## src/rtl/keypad_code_buffer.sv

```systemverilog
// Keypad entry buffer: collects symbols, handles '*' (commit) and '#' (backspace).
// Optional inactivity timeout is built only when KEY_TIMEOUT_EN is defined.
module keypad_code_buffer #(
    parameter int MAX_DIGITS     = 4,
    parameter int TIMEOUT_CYCLES = 250_000_000
) (
    input  logic                    clk,
    input  logic                    reset,
    input  logic [3:0]              key_code,
    input  logic                    key_valid,
    input  logic                    clear,
    output logic [4*MAX_DIGITS-1:0] code_out,
    output logic [3:0]              code_len,
    output logic                    code_valid,
    output logic [3:0]              entry_len,
    output logic                    overflow,
    output logic                    timeout
);

    localparam int BW = 4 * MAX_DIGITS;

    localparam logic [1:0] EMPTY   = 2'd0;
    localparam logic [1:0] COLLECT = 2'd1;
    localparam logic [1:0] COMMIT  = 2'd2;

    if (MAX_DIGITS < 1 || MAX_DIGITS > 8 || TIMEOUT_CYCLES < 1) begin : g_bad_params
        $error("keypad_code_buffer: parameter out of range");
    end

    logic [1:0]    state;
    logic [BW-1:0] buffer;
    logic          is_symbol;
    logic          is_enter;
    logic          expire;

    assign is_symbol = (key_code <= 4'hD);
    assign is_enter  = (key_code == 4'hE);

`ifdef KEY_TIMEOUT_EN
    localparam int CW = (TIMEOUT_CYCLES > 1) ? $clog2(TIMEOUT_CYCLES) : 1;

    logic [CW-1:0] idle_count;

    // A key on the expiry edge wins: it is processed and the count restarts.
    assign expire = (state == COLLECT) && !clear && !key_valid
                    && (idle_count == CW'(TIMEOUT_CYCLES - 1));

    always_ff @(posedge clk or negedge reset) begin
        if (!reset) begin
            idle_count <= '0;
            timeout    <= 1'b0;
        end else begin
            timeout <= expire;
            if (clear || key_valid || expire || state != COLLECT)
                idle_count <= '0;
            else
                idle_count <= idle_count + 1'b1;
        end
    end
`else
    assign expire  = 1'b0;
    assign timeout = 1'b0;
`endif

    always_ff @(posedge clk or negedge reset) begin
        if (!reset) begin
            state      <= EMPTY;
            buffer     <= '0;
            code_out   <= '0;
            code_len   <= '0;
            code_valid <= 1'b0;
            entry_len  <= '0;
            overflow   <= 1'b0;
        end else begin
            code_valid <= 1'b0;
            if (state == COMMIT)
                state <= EMPTY;

            if (clear) begin
                buffer    <= '0;
                entry_len <= '0;
                overflow  <= 1'b0;
                state     <= EMPTY;
            end else if (key_valid) begin
                if (is_symbol) begin
                    if (entry_len < 4'(MAX_DIGITS)) begin
                        buffer    <= (buffer << 4) | BW'(key_code);
                        entry_len <= entry_len + 4'd1;
                        state     <= COLLECT;
                    end else begin
                        overflow <= 1'b1;
                    end
                end else if (is_enter) begin
                    if (state == COLLECT) begin
                        code_out   <= buffer;
                        code_len   <= entry_len;
                        code_valid <= 1'b1;
                        buffer     <= '0;
                        entry_len  <= '0;
                        overflow   <= 1'b0;
                        state      <= COMMIT;
                    end
                end else if (state == COLLECT) begin
                    buffer    <= buffer >> 4;
                    entry_len <= entry_len - 4'd1;
                    if (entry_len == 4'd1)
                        state <= EMPTY;
                end
            end else if (expire) begin
                buffer    <= '0;
                entry_len <= '0;
                overflow  <= 1'b0;
                state     <= EMPTY;
            end
        end
    end

endmodule

```

## config.mk

```make
export PLATFORM = ihp-sg13g2
export DESIGN_NAME = keypad_code_buffer
export DESIGN_NICKNAME = d
export VERILOG_FILES = /design/src/rtl/keypad_code_buffer.sv
export SDC_FILE = /design/constraint.sdc
export NUM_CORES = 1
export LEC_CHECK = 0
export BUFFER_PORTS_ARGS = -buffer_cell sg13g2_buf_4
export CAP_MARGIN = 20
export CORE_MARGIN = 25
export CORE_UTILIZATION = 60
export CTS_BUF_LIST = sg13g2_buf_2
export DETAILED_ROUTE_END_ITERATION = 12
export GPL_TIMING_DRIVEN = 0
export HOLD_SLACK_MARGIN = 0.12
export PLACE_DENSITY = 0.86
export SLEW_MARGIN = 20
export SYNTH_ARGS = -nofsm -noshare
export SYNTH_HDL_FRONTEND = slang
export SYNTH_SLANG_ARGS = --single-unit
```

## constraint.sdc

```tcl
create_clock -name clk -period 2.03 [get_ports clk]
set_input_delay 0.406 -clock clk [delete_from_list [all_inputs] [get_ports clk]]
set_output_delay 0.406 -clock clk [all_outputs]
set_load 0.01 [all_outputs]
```

=== Yosys cells after proc, flatten, opt, wreduce, memory -nomap -nowiden ===
Cells that the tools add are included.

* Flip-flop bits (word level): 44
* Output and inout bits: 27
* Input port bits: 8
* Word-level logic and storage cells: 60

* Equal/unequal tests: 6
* Reductions and logical operators: 6
* Add/subtract/negate cells: 2
* Bitwise operators: 3
* Multiplexer cells: 34
* Magnitude comparators: 2

{| class="wikitable"
|+ Operator list
! operator !! number
|-
| $mux W16 || 7
|-
| $mux W4 || 7
|-
| $mux W2 || 9
|-
| $or A16 B4 Y16 || 1
|-
| $mux W1 || 11
|-
| $reduce_bool A3 Y1 || 2
|-
| $reduce_and A5 Y1 || 1
|-
| $add A4 B1 Y4 const B || 1
|-
| $eq A4 B1 Y1 const B || 1
|-
| $eq A4 B4 Y1 const B || 1
|-
| $le A4 B4 Y1 const B || 1
|-
| $lt A4 B3 Y1 const B || 1
|-
| $reduce_and A4 Y1 || 1
|-
| $sub A4 B1 Y4 const B || 1
|-
| $ne A3 B2 Y1 const B || 1
|-
| $ne A3 B3 Y1 const B || 1
|-
| $reduce_and A3 Y1 || 1
|-
| $eq A2 B1 Y1 const B || 1
|-
| $eq A2 B2 Y1 const B || 1
|-
| $not A1 Y1 || 2
|-
| $reduce_bool A2 Y1 || 1
|}

=== Longest topological paths before layout ===
Gate-level depths: netlist of the first run.

* Word-level depth: 8
* Depth in mapped cells: 7

=== Least setup slack after synthesis of the first run ===
No wires, ideal clock.

* Path type: input to register
* Start: input key_code[2]
* End: register buffer[4]
* Data arrival time: 1.126 ns
* Buffers on the path: 2
* Setup slack: 0.775 ns
* Stages on the path: 7
* Cell sequence: nand3_1 buf_4 and3_1 nor3_2 buf_8 nand2_1 o21ai_1

* Word-level cells in the longest chain between the ends: 5
* Elaborated cells between the ends (all ways): 9
* Those cells by class: order compare (1); eq/ne (2); mux (4); reduce/logical (2)

{| class="wikitable"
|+ RTL lines
! item !! line !! source
|-
| from (decl) || 9 || <nowiki>input logic [3:0] key_code,</nowiki>
|-
| parallel branches: the longest is 5 deep, another holds $le A4 B4 Y1 || n/a ||
|-
| to (signal assigned) || 87 || <nowiki>buffer <= (buffer << 4) | BW'(key_code);</nowiki>
|-
| to (signal assigned) || 104 || <nowiki>buffer <= buffer >> 4;</nowiki>
|-
| to (decl) || 31 || <nowiki>logic [BW-1:0] buffer;</nowiki>
|}

Parallel ways; which one is timed is not known. The select of a mux whose other input is x is not followed.
A chain may end at the register's enable or synchronous reset.

=== Final worst setup path of the first run ===
* Start: register entry_len[3]
* End: register buffer[6]

* Word-level cells in the longest chain between the ends: 3

{| class="wikitable"
|+ RTL lines
! item !! line !! source
|-
| from (decl) || 15 || <nowiki>output logic [3:0] entry_len,</nowiki>
|-
| from (signal assigned) || 88 || <nowiki>entry_len <= entry_len + 4'd1;</nowiki>
|-
| from (signal assigned) || 105 || <nowiki>entry_len <= entry_len - 4'd1;</nowiki>
|-
| $lt A4 B3 Y1 || 86 || <nowiki>if (entry_len < 4'(MAX_DIGITS)) begin</nowiki>
|-
| $ne A3 B2 Y1 (no source line) || n/a ||
|-
| $reduce_and A3 Y1 (no source line) || n/a ||
|}

Every way passes these cells.

==> summary.md, run 1 <==
In this run, post-CTS hold repair placed 0 buffers. The synthesized netlist cell count is 193. In the final timing run, aggregate negative setup slack is 0 ns. 35 I/O pins were placed.

After filler insertion, the fill cell instance count of the layout stands at 251. The tools report the number of setup violations in the final report as 0. Of the post-synthesis cell area, the part taken by muxes is 9.557%. For this run, global-route usage on Metal4 was measured as 0.3975%.

Once the floorplan was initialized, standard cells occupied 63.81% of the core. Along the worst path, the maximum fanout reaches 8. The post-layout net count is 263. The flow ran to the end, and the final reports show no timing, DRC or antenna violations.

In this run the horizontal extent of the chip is 129.6 um. The tree built by TritonCTS fans out to 44 sinks. Once the clock tree was built, the setup fixing pass inserted 0 buffers.

Per report_power, the combinational group accounts for 10.3% of the total. At the worst endpoint, the required time is 2.15 ns. The synthesized netlist devotes 14.57% of its cell area to simple gates. The worst setup slack for register-to-register paths came out at 0.38 ns. Of the total power, the clock network draws 16.4%. Ranked by instance count, the synthesized netlist is headed by sg13g2_dfrbpq_1, sg13g2_mux2_1, sg13g2_o21ai_1. Static timing analysis puts the maximum clock frequency at 0.6057 GHz. The setup path with the least slack is of type reg2reg. The number of endpoints with negative hold slack in the final report came out at 0. The number of clock buffers added by TritonCTS is 9. The logs give 1763 for the number of global-route vias before repair and 0.2937 mW for the switching power of the nets.

The run gives 11580 um as the wire length of the first global-routing pass. The most repeated cell in the gate-level netlist after synthesis was sg13g2_dfrbpq_1. The logs give 9 for the largest net degree at the start of global routing and 2 for the maximum buffer depth of the clock tree. The worst register-to-register path ends at buffer[6]. Across the VDD grid, the largest voltage drop is 2.548 mV.

The tools report the summed instance area of the synthesized netlist as 3798 um2. Clock tree synthesis selected as its root buffer the cell sg13g2_buf_2. Following the worst setup path forward leads to its endpoint at buffer[6]. TritonCTS built the clock tree. The area share of the leading cell type in the synthesized netlist works out to 56.77%.

The die extent in y was 129.6 um; the source-to-sink clock delay at the later pin of the worst-skew pair was 0.26 ns. The first detailed-routing pass took 4 iterations. In the global route stage, Metal2 resource usage came out at 15.70%. The logs give 1.678 mW for the total power consumption of the routed design and 7335 um for the post-detailed-routing wire length. The switching part of the total power is 17.50%, and the port buffer count is 31. Setup repair after global routing left no endpoint under its margin.

The start point of the worst hold path was buffer[2]. The total overflow left after global routing is 0. The most instantiated flip-flop cell in the synthesis netlist was sg13g2_dfrbpq_1. Average cell area after synthesis: 19.68 um2. The floorplan row count came out at 20. Counting flops and latches in the post-synthesis netlist gives 44.

Final routed wire length divided by cell count: 28.54 um. The layer carrying the most global-route usage was Metal2. The all-layer global routing usage is 6.367%, and the Yosys warning count is 1.

The tools report the launching element of the worst setup path as entry_len[3]. For the pin with the worst max-slew slack, the measured transition is 0.3357 ns. The multi-input combinational cells in the finished layout cover a total of 1408 um2. The biggest area contributor in the post-synthesis netlist is sg13g2_dfrbpq_1. The run gives 16780 um2 as the area enclosed by the die boundary. Relative to the synthesized area, the layout overhead comes to 18.39%. The first routing iteration left 164 violations. The startpoint identified for the worst register-to-register timing path is entry_len[3]. The number of max-fanout violations in the final report was 0.

For the worst slack after detailed placement, the log shows 0.3321 ns. Across the whole layout, storage elements account for 2156 um2. Yosys attributes the largest share of cell area to sg13g2_dfrbpq_1, sg13g2_mux2_1, sg13g2_o21ai_1, sg13g2_a22oi_1, sg13g2_buf_8.

The number of tapcells was 0. The detailed-route via count was 1726. The final worst-path setup slack came out at 0.3790 ns. The power density of the placed cells is 373.3 nW/um2, and the cell-internal power is 1.384 mW.

The area fraction in compound gates after synthesis is 12.56%, and the cell leakage power is 120.4 nW. The logs give 0.4807 for the final weighted congestion in routability-driven placement and 201 for the number of nets in the synthesized netlist. Detailed placement finished with a half-perimeter wire length of 5834 um. For the number of antenna violations at the first check in global routing, the log shows 0. The via count normalized by instance count came out at 6.716.

The H-tree was split into 3 levels. The hold-critical path depth works out to 2. Across the run, the number of max-cap violations was 0. The final critical delay including setup and external delays was 1.651 ns; the sequential fraction of design power was 73.3%.

Counting cells, the worst reg-to-reg path comes to 9. The XOR/XNOR share of the synthesized area is 0.3823%. The tools report the endpoint type of the worst setup path as a flip-flop. The worst hold path belongs to the class reg2reg. The synthesized netlist contains 28 unique library cells.

Clock-pin slew was measured on the worst setup and hold paths at 0.06 ns. The max-slew violation count came out at 0. Sequential elements use 56.77% of the synthesized area. The kind of start point of the critical path is a flip-flop. After layout, the worst path uses 81.33% of the clock period. For this run, global-route usage on Metal3 was measured as 10.07%.

The fraction of layout cells with a size suffix above 1 is 20.23%. The run gives 0 as the residual DRC count. The worst pin sits at a relative slew slack of 86.61%.

In this run, post-CTS repair resized a total of 0 instances. The tools report the final setup skew as 0.01529 ns. The repair_antennas step left the layout with diodes totalling 0. By area, the combinational part of the netlist is dominated by simple AND/OR/NAND/NOR gates. The number of nets with antenna violations after detailed routing is 0, and the area of the core is 5951 um2. STA puts the critical path data arrival time at 1.77 ns.
[area by class of cell]
cell class,count,share of cell area (%)
sequential,44,47.94
multi-input combinational,126,31.32
timing repair buffer,51,13.24
buffer,16,4.318
clock buffer,9,1.816
inverter,6,0.7264
clock inverter,4,0.4843
tie,1,0.1614
[sequential cells by signal, indices dropped and copies added (netlist names)]
| name | cells |
|---|---|
| code_len | 4 |
| entry_len | 4 |
| overflow | 1 |
| state | 2 |
| code_out | 16 |
| code_valid | 1 |
| buffer | 16 |
[per-layer routing]
| layer | share of wire [%] | routed length, um |
|---|---|---|
| Metal5 | 0.23 | 17 |
| Metal2 | 49 | 3585 |
| Metal4 | 5.9 | 436 |
| Metal3 | 45 | 3295 |
[worst min path at each step]
stage | to | slack, ns
3_3_place_gp | state[1] | 0.27
2_1_floorplan | state[1] | 0.26
4_1_cts | buffer[2] | 0.31
6_report | buffer[2] | 0.31
5_1_grt | state[1] | 0.33
3_5_place_dp | buffer[2] | 0.30
[power by group through the flow]
stage	sequential, mW	combinational (mW)	clock, mW
after floorplan	1.25	0.0927	0
after global placement	1.25	0.154	0
after detailed placement	1.25	0.171	0
after CTS	1.23	0.172	0.282
after global routing	1.23	0.190	0.312
final	1.23	0.173	0.275
[cell usage in the layout (no fill, tap or decap), types with 3 or more instances in the layout]
cell and instances:
sg13g2_mux2_1 20, sg13g2_and2_1 6, sg13g2_nand3_1 8, sg13g2_dfrbpq_1 44, sg13g2_a21o_1 5, sg13g2_nand2_1 13
sg13g2_inv_1 10, sg13g2_buf_4 32, sg13g2_o21ai_1 18, sg13g2_buf_2 12, sg13g2_buf_8 4, sg13g2_nor3_2 3
sg13g2_a21oi_1 10, sg13g2_nand3b_1 5, sg13g2_nor3_1 4, sg13g2_nor2_1 7, sg13g2_a22oi_1 12, sg13g2_and3_1 3
sg13g2_buf_1 28
[cell families after synthesis]
| family | Yosys count |
|---|---|
| buffers and inverters | 22 |
| AO/OA/AOI/OAI | 47 |
| multiplexers | 20 |
| flip-flops | 44 |
| other | 1 |
| XOR/XNOR | 1 |
| AND/OR/NAND/NOR | 58 |
[worst max-delay path, cell delays in order, from the launching register on]
cell	delay, ns
sg13g2_dfrbpq_1	0.22
sg13g2_buf_8	0.08
sg13g2_buf_1	0.15
sg13g2_nor2_1	0.15
sg13g2_and3_1	0.13
sg13g2_nor3_2	0.29
sg13g2_buf_8	0.16
sg13g2_buf_1	0.18
sg13g2_nand2_1	0.10
sg13g2_o21ai_1	0.05
[through the flow]
step	cells	util, %	cell area (um2)	hold WS, ns
3_3_place_gp	224	71.37	4248	0.2741
3_5_place_dp	244	73.81	4393	0.2951
2_1_floorplan	193	-	3798	0.2643
5_1_grt	257	75.55	4496	0.3276
6_report	257	75.55	4496	0.3113
4_1_cts	257	75.55	4496	0.3126
Power figures use the tool's default switching activity.
==> run 2: changes to the inputs <==
--- a/config.mk
+++ b/config.mk
@@ -5,15 +5,17 @@
 export SDC_FILE = /design/constraint.sdc
 export NUM_CORES = 1
 export LEC_CHECK = 0
+export ABC_AREA = 1
 export BUFFER_PORTS_ARGS = -buffer_cell sg13g2_buf_4
 export CAP_MARGIN = 20
+export CORE_ASPECT_RATIO = 0.5
 export CORE_MARGIN = 25
-export CORE_UTILIZATION = 60
+export CORE_UTILIZATION = 52
 export CTS_BUF_LIST = sg13g2_buf_2
 export DETAILED_ROUTE_END_ITERATION = 12
 export GPL_TIMING_DRIVEN = 0
 export HOLD_SLACK_MARGIN = 0.12
-export PLACE_DENSITY = 0.86
+export PLACE_DENSITY = 0.78
 export SLEW_MARGIN = 20
 export SYNTH_ARGS = -nofsm -noshare
 export SYNTH_HDL_FRONTEND = slang
==> constraint.sdc (replaced) <==
create_clock -name clk -period 1.4 [get_ports clk]
set_input_delay 0.28 -clock clk [delete_from_list [all_inputs] [get_ports clk]]
set_output_delay 0.28 -clock clk [all_outputs]
set_load 0.01 [all_outputs]
==> summary.md, run 2 <==
The flow ran to the end, and the final reports show no timing, DRC or antenna violations. The sequential share of the synthesized area was 53.20% (-3.6 points). The logs give 0 (unchanged) for the number of antenna violations at the first check in global routing and 0 (unchanged) for the number of buffers inserted to repair setup after CTS.

The post-route worst hold slack is 0.1690 ns (-0.1423 ns), and the floorplan row count is 16 (-20%). The all-layer global routing usage was 6.143% (-0.22 points). By startpoint and endpoint, the worst setup path is classified as in2reg. The number of global-route vias before repair is 2168 (+23%), and the hold-critical path depth is 2 (unchanged). The worst-case reg-to-reg path depth works out to 8 (-1).

STA classifies the critical path startpoint as a primary input. The die extent in y works out to 112.4 um (-13%). The register clock-pin slew on the reported worst setup and hold paths is 0.07 ns (about the same), and the Yosys warning count is 1 (unchanged).

The worst setup slack for register-to-register paths is 0.11 ns (-0.27 ns), and the summed instance area of the synthesized netlist is 4052 um2 (+6.7%). The total number of clock tree sinks was 44 (unchanged); the area used by multi-input combinational logic was 1706 um2 (+21%). The worst stage delay on the critical path was 0.20 ns (-0.09 ns); the non-filler instance count after layout was 351 (+37%). The total clock buffers created by CTS was 9 (unchanged); the number of nets with antenna violations after detailed routing was 0 (unchanged). The power density of the placed cells was 491.6 nW/um2 (+32%). The largest registers in the layout are buffer (16), code_out (16). The number of tapcells is 0 (unchanged). The violation count after the first detailed-routing iteration was 211 (+29%).

For the half-perimeter wire length after detailed placement, the log shows 6739 um (+16%). The area share of the leading cell type in the synthesized netlist works out to 53.20% (-3.6 points). For hold timing, the worst endpoint is state[1]. The slew at the pin with the worst max-slew slack was 0.2615 ns (-0.07416 ns); the average cell area after synthesis was 14.47 um2 (-26%). The number of max-fanout violations in the final report was 0 (unchanged); the area enclosed by the die boundary was 19650 um2 (+17%).

The tools report the final core utilization as 64.24% (-11 points). Detailed-route via count: 2113 (+22%). For the setup total negative slack, the log shows 0 ns (unchanged). The arrival time of the worst setup path is 1.45 ns (-0.32 ns), and the final global-route overflow total is 0 (unchanged).

The tools report the number of antenna repair diodes as 0 (unchanged). The run gives 2.374 mW (+41%) as the total power consumption of the routed design. Summed over all instances, the cell type with the most area after synthesis is sg13g2_dfrbpq_1. The most repeated library cell on the critical path is sg13g2_nand2_1. Worst relative slew slack: 89.57% (+3.0 points).

The worst register-to-register path ends at code_out[7]. The path class of the lowest-slack min-delay path is in2reg. The fraction of layout cells with a size suffix above 1 is 15.38% (-4.8 points). The via count normalized by instance count was 6.020 (-10%); the synthesized netlist cell count was 280 (+45%). The number of H-tree levels was 3 (unchanged). The slowest stage of the critical path belongs to the cell sg13g2_nor2b_1. The port buffer count works out to 33 (+6.5%). In the post-synthesis netlist, the biggest area contributors are sg13g2_dfrbpq_1, sg13g2_nand2_1, sg13g2_nand3_1, sg13g2_buf_1, sg13g2_nor2_1. The synthesized flop and latch total came out at 44 (unchanged).

The final routed wire length divided by cell count was 24.58 um (-14%); the final critical delay including setup and external delays was 1.305 ns. The run gives 0 (unchanged) as the number of setup violations in the final report. Leaving out fill and tap cells, the most frequent cell in the layout is sg13g2_nand2_1. Start point of the worst hold path: clear. For the initial standard-cell utilization of the core, the log shows 53.89% (-9.9 points). The number of nets in the synthesized netlist is 288 (+43%). The distinct cell type count of the synthesized netlist is 19 (-32%), and the post-layout net count is 357 (+36%). The source-to-sink clock delay at the later pin of the worst-skew pair was 0.26 ns (about the same); the period utilization was 93.20%. The run gives 13870 um (+20%) as the wire length of the first global-routing pass.

The tools report the cell area after layout as 4830 um2 (+7.4%). Startpoint of the worst register-to-register path: state[1]. In the layout the commonest cells are sg13g2_nand2_1, sg13g2_nand3_1, sg13g2_dfrbpq_1, sg13g2_buf_4, sg13g2_buf_1. The die boundary width was 174.8 um (+35%). Traced cell by cell, the critical path runs through buf_4 -> nand3_1 -> buf_4 -> buf_1 -> nor2b_1 -> buf_2 -> buf_1 -> nand3_1 -> nand2_1 -> nand2_1 -> nand2_1. TritonCTS built the clock tree.

The max-cap violation count was 0 (unchanged); the largest net degree at the start of global routing was 9 (unchanged). For the post-place instance area, the log shows 4712 um2 (+7.3%). Maximum buffer depth of the clock tree: 2 (unchanged). The number of placed instances with taps included is 338 (+39%), and the max-slew violation count is 0 (unchanged). The logs give 0.09515 ns (-0.2838 ns) for the final worst-path setup slack and -0.1772 ns (-0.5093 ns) for the worst slack after detailed placement. Master cell of the clock root buffer: sg13g2_buf_2.

Setup repair after global routing left no endpoint under its margin. The worst setup path is captured at a flip-flop. By count the netlist is led by sg13g2_nand2_1, sg13g2_nand3_1, sg13g2_dfrbpq_1. Most instantiated flip-flop cell in the synthesis netlist: sg13g2_dfrbpq_1. Post-detailed-routing wire length: 8628 um (+18%). Derived from the worst setup path, the maximum achievable clock frequency is 0.7664 GHz. The tools report the number of primary I/O pins as 35 (unchanged). The logs give 0 (unchanged) for the residual DRC count and 413 (+65%) for the filler cell count in the final layout. For the cell leakage power, the log shows 190.6 nW (+58%). The logs give 1.54 ns (-0.61 ns) for the required time of the worst setup path and 4 (unchanged) for the number of detailed-route iterations in the first pass. The area added between synthesis and finish works out to 19.21%.

The most repeated cell in the gate-level netlist after synthesis is sg13g2_nand2_1. The number of endpoints with negative hold slack in the final report is 0 (unchanged), and the final setup skew is 0.01637 ns (+0.001072 ns). The critical-path maximum fanout works out to 8 (unchanged). The area taken by flip-flops and latches is 2156 um2 (unchanged), and the area of the core is 7519 um2 (+26%).

The largest voltage drop on the vdd net was 12.36 mV (+390%); the final weighted congestion in routability-driven placement was 0.4954 (+3.1%).
run 2: changes by cell type after synthesis, moves of 12 or more:
cell            previous run  this run
sg13g2_a22oi_1            12         0
sg13g2_nand2_1            13       113
sg13g2_nand3_1             8        61
sg13g2_mux2_1             20         0
sg13g2_o21ai_1            18         4
run 2: timing repair:
item	in CTS	in global routing
setup endpoints to repair	0	10
resized for setup	0	4
hold buffers	0	0
run 2: critical path: cells and delay by family:
kind	cells	cell delay, ns
buffers and inverters	5	0.63
AND/OR/NAND/NOR	6	0.54
run 2: report_power, final:
part           internal, mW  switching, mW
Combinational        0.0799          0.131
Sequential             1.73         0.0230
Clock                 0.136          0.272
run 2: kinds of logic (layout without fill, tap and decap cells):
group / after synthesis / after routing / share of synthesized area, %
compound gates: 8 / 8 / 1.791
flops: 44 / 44 / 53.20
buf+inv: 27 / 98 / 4.792
xor+xnor: 2 / 2 / 0.7165
simple gates: 198 / 198 / 39.32
other cells: 1 / 1 / 0.1791
run 2: worst max-delay path by stage:
stage	from	endpoint	cells after the start
after global placement	key_code[2]	code_out[8]	7
after floorplan	key_code[2]	buffer[10]	8
after global routing	state[1]	code_out[15]	8
after CTS	entry_len[2]	buffer[2]	9
after detailed placement	key_code[2]	code_len[0]	10
final	key_code[2]	buffer[2]	11
run 2: metal layers:
layer / global-route usage (%) / vias to the layer above / routed length, um
Metal3: 9.942 / 84 / 3976
Metal5: 0 / - / 3
Metal2: 15.24 / 946 / 4185
Metal1: - / 1081 / -
Metal4: 0.06993 / 2 / 463
run 2: area by class of cell:
cell class | instances | area share, %
timing repair buffer | 58 | 13.75
clock buffer | 9 | 1.690
sequential | 44 | 44.63
tie | 1 | 0.1503
clock inverter | 4 | 0.4508
inverter | 10 | 1.127
buffer | 17 | 2.893
multi-input combinational | 208 | 35.31
